--- src/rtl/inst_mem_loader.sv ---
`default_nettype none
// ----------------------------------------------------------------------------
// inst_mem_loader : byte stream -> 16-bit instruction memory writer, hi first
// Rev 1.0
// ----------------------------------------------------------------------------
module inst_mem_loader #(
  parameter int ADDR_W = 5,
  parameter int WORDS  = 32
) (
  input  logic              clk,
  input  logic              reset_n,
  input  logic              start,
  input  logic              abort,
  input  logic              byte_valid,
  input  logic [7:0]        byte_data,
  output logic              byte_ready,
  output logic              wr_en,
  output logic [ADDR_W-1:0] wr_addr,
  output logic [15:0]       wr_data,
  output logic              busy,
  output logic              done,
  output logic [7:0]        checksum
);

  typedef enum logic [2:0] {
    S_IDLE  = 3'd0,
    S_HI    = 3'd1,
    S_LO    = 3'd2,
    S_WRITE = 3'd3,
    S_DONE  = 3'd4
  } state_t;

  localparam logic [ADDR_W-1:0] c_LAST = ADDR_W'(WORDS - 1);

  state_t            r_state;
  state_t            w_next;
  logic [ADDR_W-1:0] r_addr;
  logic [7:0]        r_hi;
  logic [7:0]        r_checksum;
  logic              r_wr_en;
  logic [ADDR_W-1:0] r_wr_addr;
  logic [15:0]       r_wr_data;
  logic              w_accept;
  logic              w_start;

  always_ff @(posedge clk) begin
    if (!reset_n) r_state <= S_IDLE;
    else          r_state <= w_next;
  end

  always_comb begin
    w_next     = r_state;
    byte_ready = 1'b0;
    busy       = 1'b0;
    done       = 1'b0;
    case (r_state)
      S_IDLE: begin
        if (start && !abort) w_next = S_HI;
      end
      S_HI: begin
        byte_ready = 1'b1;
        busy       = 1'b1;
        if (abort)           w_next = S_IDLE;
        else if (byte_valid) w_next = S_LO;
      end
      S_LO: begin
        byte_ready = 1'b1;
        busy       = 1'b1;
        if (abort)           w_next = S_IDLE;
        else if (byte_valid) w_next = S_WRITE;
      end
      S_WRITE: begin
        busy = 1'b1;
        if (abort)                w_next = S_IDLE;
        else if (r_addr == c_LAST) w_next = S_DONE;
        else                      w_next = S_HI;
      end
      S_DONE: begin
        done = 1'b1;
        // abort alongside start drops to IDLE; abort alone leaves done set
        if (start) w_next = abort ? S_IDLE : S_HI;
      end
      default: w_next = S_IDLE;
    endcase
  end

  assign w_accept = byte_valid && byte_ready && !abort;
  assign w_start  = start && !abort && ((r_state == S_IDLE) || (r_state == S_DONE));

  always_ff @(posedge clk) begin
    if (!reset_n) begin
      r_addr     <= '0;
      r_hi       <= '0;
      r_checksum <= '0;
      r_wr_en    <= 1'b0;
      r_wr_addr  <= '0;
      r_wr_data  <= '0;
    end else begin
      r_wr_en <= 1'b0;
      if (w_start) begin
        r_addr     <= '0;
        r_checksum <= '0;
      end
      if (w_accept) begin
        r_checksum <= r_checksum ^ byte_data;
        if (r_state == S_HI) begin
          r_hi <= byte_data;
        end else begin
          // the write strobe is launched here so it is high exactly in WRITE
          r_wr_en   <= 1'b1;
          r_wr_addr <= r_addr;
          r_wr_data <= {r_hi, byte_data};
        end
      end
      if ((r_state == S_WRITE) && !abort && (r_addr != c_LAST))
        r_addr <= r_addr + 1'b1;
    end
  end

  assign wr_en    = r_wr_en;
  assign wr_addr  = r_wr_addr;
  assign wr_data  = r_wr_data;
  assign checksum = r_checksum;

endmodule
`default_nettype wire
--- config.mk ---
export PLATFORM = ihp-sg13g2
export DESIGN_NAME = inst_mem_loader
export DESIGN_NICKNAME = d
export VERILOG_FILES = /design/src/rtl/inst_mem_loader.sv
export SDC_FILE = /design/constraint.sdc
export NUM_CORES = 1
export LEC_CHECK = 0
export BUFFER_PORTS_ARGS = -buffer_cell sg13g2_buf_1
export CORE_ASPECT_RATIO = 1.4
export CORE_MARGIN = 30
export CORE_UTILIZATION = 55
export DETAILED_ROUTE_END_ITERATION = 16
export PLACE_DENSITY = 0.81
export RECOVER_POWER = 25
export SYNTH_ARGS = -nofsm -noshare
export SYNTH_HDL_FRONTEND = slang
export SYNTH_SLANG_ARGS = --single-unit
--- constraint.sdc ---
create_clock -name clk -period 2.7 [get_ports clk]
set_input_delay 0.27 -clock clk [delete_from_list [all_inputs] [get_ports clk]]
set_output_delay 0.27 -clock clk [all_outputs]
set_load 0.05 [all_outputs]
Yosys cells after proc, flatten, opt, wreduce, memory -nomap -nowiden
Cells that the tools add are included.

Flip-flop bits (word level): 46. Output and inout port bits: 33.

Add/subtract/negate cells: 1. Bitwise operators: 2. Reductions and logical operators: 17. Mux-type cells: 18. Equal/unequal tests: 10.

Operator list (number): $mux W3 (8); $mux W8 (2); $pmux W3 S5 (1); $mux W5 (2); $xor A8 B8 Y8 (1); $eq A3 B2 Y1 const B (2); $logic_and A1 B1 Y1 (6); $ne A3 B3 Y1 const B (2); $reduce_and A2 Y1 (3); $add A5 B1 Y5 const B (1); $eq A5 B5 Y1 const B (1); $mux W1 (5); $ne A5 B5 Y1 const B (1); $ne A2 B2 Y1 const B (2); $reduce_and A4 Y1 (1); $reduce_bool A2 Y1 (2); $eq A3 B1 Y1 const B (1); $eq A3 B3 Y1 const B (1); $logic_not A3 Y1 (1); $reduce_or A3 Y1 (1); $reduce_or A2 Y1 (1); $logic_not A1 Y1 (1); $logic_or A1 B1 Y1 (1); $not A1 Y1 (1).

Logic depth before layout (Yosys ltp)
Gate-level depths: netlist of run 1.

Depth in word-level cells: 6. Gate-level depth with buffers: 7. Gate-level depth less buffers: 4.

Worst setup path after synthesis of run 1
No wires, ideal clock.

Kind: reg-to-output. Start: register r_state[1]. End: output port byte_ready. Setup slack: 1.572 ns. Arrival: 0.858 ns. Stages on the path, launching flop included: 4. Required time: 2.430 ns. Path through: dfrbpq_1 > buf_16 > xnor2_1 > nor2_1.

Word-level cells in the longest chain between the ends: 3. Elaborated cells between the ends (all ways): 4. Classes of those cells: eq/ne: 2; mux: 1; reduce/logical: 1.

RTL lines: from (decl) (line 35) `state_t r_state;`; from (signal assigned) (line 48) `else r_state <= w_next;`; $eq A3 B1 Y1 or $eq A3 B2 Y1 (tied branches) (line 56) `case (r_state)`; $reduce_or A2 Y1 (no line) *; $mux W1 * (line 56); to (decl) (line 16) `output logic byte_ready,`.

Every way passes the cells marked *; elsewhere a longest branch is shown, timed or not.

Final worst setup path of run 1
Start: register r_state[0]. End: register r_hi[1].

Word-level cells in the longest chain between the ends: 6. Elaborated cells between the ends (all ways): 7. Classes of those cells: eq/ne: 2; mux: 1; reduce/logical: 4.

RTL lines: $eq A3 B1 Y1 or $eq A3 B2 Y1 (tied branches) (line 56, 106); $reduce_or A2 Y1 (no line); $mux W1 (line 56); $logic_and A1 B1 Y1 (2 in series) (line 87) `assign w_accept = byte_valid && byte_ready && !abort;`; $reduce_and A2 Y1 (no line) *; to (signal assigned) (line 107) `r_hi <= byte_data;`; to (decl) (line 38) `logic [7:0] r_hi;`.

Marked as above. A chain may end at the register's enable or synchronous reset.

==> summary.md, run 1 <==
| Metric | Value |
|---|---|
| H-Tree Depth | 3 |
| I/O Buffers | 45 |
| Tap Count | 0 |
| Synth warn | 1 |
| Clock Latency Late Sink | between 200 and 250 ps |
| GP Congestion | 0.506 |
| Layout area overhead | 16.7% |
| ANT cells | 0 |
| Max-cap violations | 0 |
| Post-CTS Setup Inserts | 0 |
| Layout cell share with drive strength beyond 1 | a little over 3% |
| Grt total ovfl | 0 |
| Net count reported at finish | between 300 and 400 |
| Overall power | roughly 1300 uW |
| Setup TNS | 0 ps |
| Synth Instances | ~220 |
| Most common cell in the synthesized netlist | dfrbpq_1 |
| Via density | 5.37 |
| Reg clk slew, reported paths | around 50 ps |
| Fin crit share | 49.4% |
| CP max FO | 8 |
| Vias | between 1500 and 2000 |
| Worst slew pin tran | between 500 and 600 ps |
| DRC violations left | 0 |
| Yosys reg bits | 46 |
| LEAKAGE | roughly 0.18 uW |
| Max VDD drop | about 2.5 mV |
| HPWL after DPL | ~6100 um |
| CTS Buf Count | 9 |
| Die ar. | about 0.022 sq mm |
| Max clock buf depth | 2 |
| WS Path Type | register to register |
| Synth top area share | a little over half |
| Starting Density | a little under three fifths |
| Die H | about 160 um |
| Post-synthesis cell type count | 30 |
| Status | finished, final reports clean |
| Ports | 46 |
| Predominant post-synthesis flop cell | dfrbpq_1 |
| Area of the multi-input gates | roughly 0.0018 sq mm |
| TritonCTS clock tree | built |
| Post-synth top cells | dfrbpq_1 (46), and2_1 (30), mux2_1 (29) |
| Tot GR Track Use | ~5% |
| Largest net degree at the start of global routing | 9 |
| Critical Path End Type | register |
| Synth area leader | dfrbpq_1 |
| Power per cell area | approximately 260 mW/mm^2 |
| FP Rows | 27 |
| First-pass GRT wire length | roughly 12000 um |
| Routed Antenna Nets | 0 |
| Hold Vio Cnt, Final | 0 |
| Post-CTS Hold Buffers | 0 |
| Worst rel slew slack | roughly 80% |
| Initial antenna violation count | 0 |
| Fin. max-slew vios | 0 |
| Largest cells by area after synthesis | dfrbpq_1 (53%), mux2_1 (12%), and2_1 (6.4%), a21oi_1 (3.2%), a21o_1 (2.7%) |
| Number of gates resized after CTS | 0 |
| Die span in x | around 130 um |
| Register Area | roughly 0.0023 sq mm |
| Initial DRC Count | between 70 and 80 |
| Setup-failing EPs final | 0 |
| Fmax | between 700 and 800 MHz |
| Worst Path Required | between 2000 and 3000 ps |
| Max-fanout violation count | 0 |
| Min-delay worst type | input pin to register |
| RSZ-0062 raised after global routing | false |
| CORE AREA | between 0.007 and 0.008 sq mm |
| Drt pass-1 iters | 4 |
| Vias in the first global route | 1810 |
| Worst setup SP type | register |
| Util after Layout | about two thirds |
| Clock Sinks | between 40 and 50 |
| Crit path time final | between 1000 and 1500 ps |
| Syn_area_per_cell | approximately 19 sq um |
| CP arrival | between 1000 and 1500 ps |
| Average routed wire per standard cell | ~23 um |
| # fillers | 403 |
| Post-Route WL | around 7600 um |
| Sequential area share after synthesis | ~53% |
| Synth Cell Area | roughly 0.0042 sq mm |
| Final Skew | 5.60 ps |
| Hold Slack | between 200 and 300 ps |
| Clk root buf | buf_4 |
-- stage by stage --
step / cells / cell area (sq um) / worst slack, ps
after global routing: 323 / 4950 / 1230
after global placement: 312 / 4810 / 1330
after detailed placement: 312 / 4810 / 1280
after floorplan: 267 / 4570 / 1570
final: 323 / 4950 / 1370
after CTS: 323 / 4950 / 1320
-- flip-flops by register name (all words and copies together), names as in the netlist --
register  cells
wr_en         1
r_addr        5
r_state       3
r_hi          8
checksum      8
wr_data      16
wr_addr       5
-- metal layers --
layer | wire length [um] | GRT usage [%] | vias to the layer above
Metal1 | - | - | 966
Metal2 | 4370 | 13.6 | 732
Metal5 | 0 | 0 | -
Metal4 | 184 | 0 | 0
Metal3 | 3020 | 7.10 | 38
-- worst max-delay path, cell delays in order, from the launching register on --
cell      delay [ps]
dfrbpq_1         250
nor2b_1          190
nand3_1          460
mux2_1           230
and2_1            90
-- cells by family (layout without fill, tap and decap cells) --
group,after synthesis,count (layout),synth area share [%]
simple gates,87,87,19.2
flops,46,46,53.1
buf+inv,17,73,4.70
other cells,1,46,0.171
mux,29,29,12.4
xor+xnor,4,4,1.37
compound gates,38,38,9.07
-- report_power, final --
| group | switching, uW | internal (uW) |
|---|---|---|
| registers | 3.47 | 927 |
| clock network | 146 | 125 |
| logic | 49.3 | 21.4 |
| total | 198 | 1070 |
-- worst paths after layout --
check	from	end	slack [ps]	depth (start not counted)
worst max-delay path	r_state[0]	r_hi[1]	1370	4
worst min-delay path	reset_n	r_hi[6]	260	2
worst max register to register	r_state[0]	r_hi[1]	1370	4
worst min register to register	r_addr[4]	r_addr[4]	340	2
-- cells in the final DEF, fill, tap and decap left out, drive strengths merged, types with 4 or more instances in the layout --
master	synthesis	layout
nor2	8	8
a21o	9	9
dfrbpq	46	46
buf	13	67
inv	4	6
nand2	5	5
a21oi	15	15
nand2b	10	10
nor3	4	4
o21ai	12	12
tiehi	1	46
nor4	8	8
and2	30	30
nand3	7	7
mux2	29	29
nor2b	5	5
-- final cells by class --
| type | count | share of cell area [%] |
|---|---|---|
| flip-flops and latches | 46 | 45.5 |
| clock inverters | 2 | 0.220 |
| clock buffers | 9 | 2.64 |
| multi-input cells | 158 | 35.9 |
| repair buffers | 58 | 8.50 |
| inverters | 4 | 0.440 |
| tie cells | 46 | 6.74 |
Power figures use the tool's default switching activity.
==> run 2, diff against run 1 <==
CORE_UTILIZATION = 50   (was 55)
PLACE_DENSITY = 0.77   (was 0.81)
clock period = 1.1 ns   (was 2.7 ns; I/O delays follow)
==> run 2 against run 1 <==
  * Setup slack worse by 1300 ps
  * Clock power rose to 2.5 times the previous value
  * Cell count is 4.0% higher
==> summary.md, run 2 (synthesized netlist as in run 1, its figures left out) <==
| Metric | Value |
|---|---|
| Layout area overhead | 20.8% |
| Critical path, cell by cell | nor2b_2 -> nand3_1 -> buf_4 -> buf_2 -> mux2_1 -> and2_1 |
| Worst setup SP type | register |
| CORE AREA | 0.00818 sq mm (+8.4%) |
| Post-CTS Setup Inserts | 0 (unchanged) |
| Clock Sinks | 46 (unchanged) |
| Worst slew pin tran | 259 ps (-255 ps) |
| Die span in x | 138 um (+2.7%) |
| Worst rel slew slack | 89.7% (+10 points) |
| Slowest Stage Delay on Critical Path | 220 ps (-240 ps) |
| Tap Count | 0 (unchanged) |
| FP Rows | 28 (+3.7%) |
| Hold Vio Cnt, Final | 0 (unchanged) |
| Final Skew | 2.65 ps (-2.94 ps) |
| Max VDD drop | 7.62 mV (+200%) |
| Setup-failing EPs final | 0 (unchanged) |
| Routed Metal2 length | 4730 um (+8.3%) |
| Max-fanout violation count | 0 (unchanged) |
| Average routed wire per standard cell | 23.3 um (-0.47%) |
| HPWL after DPL | 6340 um (+4.1%) |
| Drt pass-1 iters | 4 (unchanged) |
| Vias in the first global route | 1740 (-3.9%) |
| Initial antenna violation count | 0 (unchanged) |
| Number of gates resized after CTS | 0 (unchanged) |
| Largest net degree at the start of global routing | 9 (unchanged) |
| Most common cell after layout, fill and taps aside | buf_1 |
| Reg clk slew, reported paths | 50 ps (about the same) |
| Worst Path Required | 1220 ps (-1600 ps) |
| Initial DRC Count | 80 (+3.9%) |
| Critical path's slowest cell | dfrbpq_2 |
| CTS Buf Count | 9 (unchanged) |
| TritonCTS clock tree | built |
| Ports | 46 (unchanged) |
| Layout cell share with drive strength beyond 1 | 7.44% (+4.3 points) |
| Highest routed layer | Metal4 |
| Fin cells | 336 (+4.0%) |
| GP Congestion | 0.503 (-0.73%) |
| Fin. max-slew vios | 0 (unchanged) |
| Power per cell area | 616 mW/mm^2 (+140%) |
| DRC violations left | 0 (unchanged) |
| Critical path's top delay family | simple AND/OR/NAND/NOR gates |
| LEAKAGE | 0.211 uW (+18%) |
| H-Tree Depth | 3 (unchanged) |
| Die ar. | 0.0233 sq mm (+5.9%) |
| I/O Buffers | 45 (unchanged) |
| Die H | 169 um (+3.1%) |
| Routed Antenna Nets | 0 (unchanged) |
| Post-Route WL | 7840 um (+3.5%) |
| Max FFs per register | 16 (unchanged) |
| Net count reported at finish | 349 (+3.9%) |
| DP Cell Count | 325 (+4.2%) |
| Tot GR Track Use | 4.65% (-0.32 points) |
| Metal3 routed wirelength | 3060 um (+1.2%) |
| Metal4 wire len | 54 um (-71%) |
| First-pass GRT wire length | 11800 um (-0.13%) |
| Critical path buffer and inverter count | 2 (+2) |
| Clock Latency Late Sink | 230 ps (about the same) |
| Fin crit share | 92.6% (+43 points) |
| Setup TNS | 0 ps (unchanged) |
| Commonest non-fill, non-tap cells in the layout | buf_1 (61), tiehi (46), dfrbpq_1 (44), and2_1 (30), mux2_1 (29) |
| Vias | 1757 (+1.2%) |
| Crit path time final | 1020 ps (-316 ps) |
| Critical Path End Type | register |
| RSZ-0062 raised after global routing | false |
| Min-delay worst type | input pin to register |
| Max-cap violations | 0 (unchanged) |
| Status | finished, final reports clean |
| CP max FO | 5 (-3) |
| Starting Density | 51.9% (-4.4 points) |
| Via density | 5.23 (-2.7%) |
| Grt total ovfl | 0 (unchanged) |
| CP arrival | 1140 ps (-310 ps) |
| Max clock buf depth | 2 (unchanged) |
| Post-CTS Hold Buffers | 0 (unchanged) |
| WS Path Type | register to register |
| Fmax | 982 MHz (+31%) |
| Clk root buf | buf_4 |
| ANT cells | 0 (unchanged) |
-- run 2: metal layers --
layer   vias to the layer above  GRT usage, %
Metal4                        0             0
Metal1                      994             -
Metal3                       14          6.30
Metal5                        -             0
Metal2                      749          13.2
-- run 2: path summary, 6_finish.rpt --
| kind | to | cells past startpoint | slack [ps] | startpoint |
|---|---|---|---|---|
| setup / recovery | wr_addr[0] | 6 | 80 | r_state[1] |
| hold / removal | r_addr[2] | 3 | 140 | reset_n |
| setup reg to reg | wr_addr[0] | 6 | 80 | r_state[1] |
| hold reg to reg | r_addr[4] | 2 | 330 | r_addr[4] |
-- run 2: metrics by stage --
step / utilization (%) / setup slack [ps] / hold slack, ps / instance area [sq um] / total power (uW)
final: 62.6 / 81.4 / 139 / 5120 / 3150
after global routing: 62.6 / 11.1 / 131 / 5120 / 3250
after CTS: 62.5 / 20.5 / 130 / 5110 / 3160
after detailed placement: 60.8 / 47.1 / 318 / 4970 / 2500
after global placement: 60.8 / 69.7 / 317 / 4970 / 2500
after floorplan: - / 93.3 / 230 / 4570 / 2440
-- run 2: report_power, final --
part	switching, uW	internal, uW
clock network	370	306
registers	9.15	2280
logic	126	66.6
-- run 2: worst reg2reg max path, stage by stage (launching register included) --
cell,delay (ps)
dfrbpq_2,220
nor2b_2,130
nand3_1,100
buf_4,120
buf_2,100
mux2_1,140
and2_1,90
-- run 2: area by class of cell --
type | count | area [sq um]
timing repair buffer | 71 | 582
tie | 46 | 334
multi-input combinational | 158 | 1790
inverter | 4 | 21.8
clock buffer | 9 | 131
fill | 436 | 3060
clock inverter | 2 | 10.9
sequential | 46 | 2260
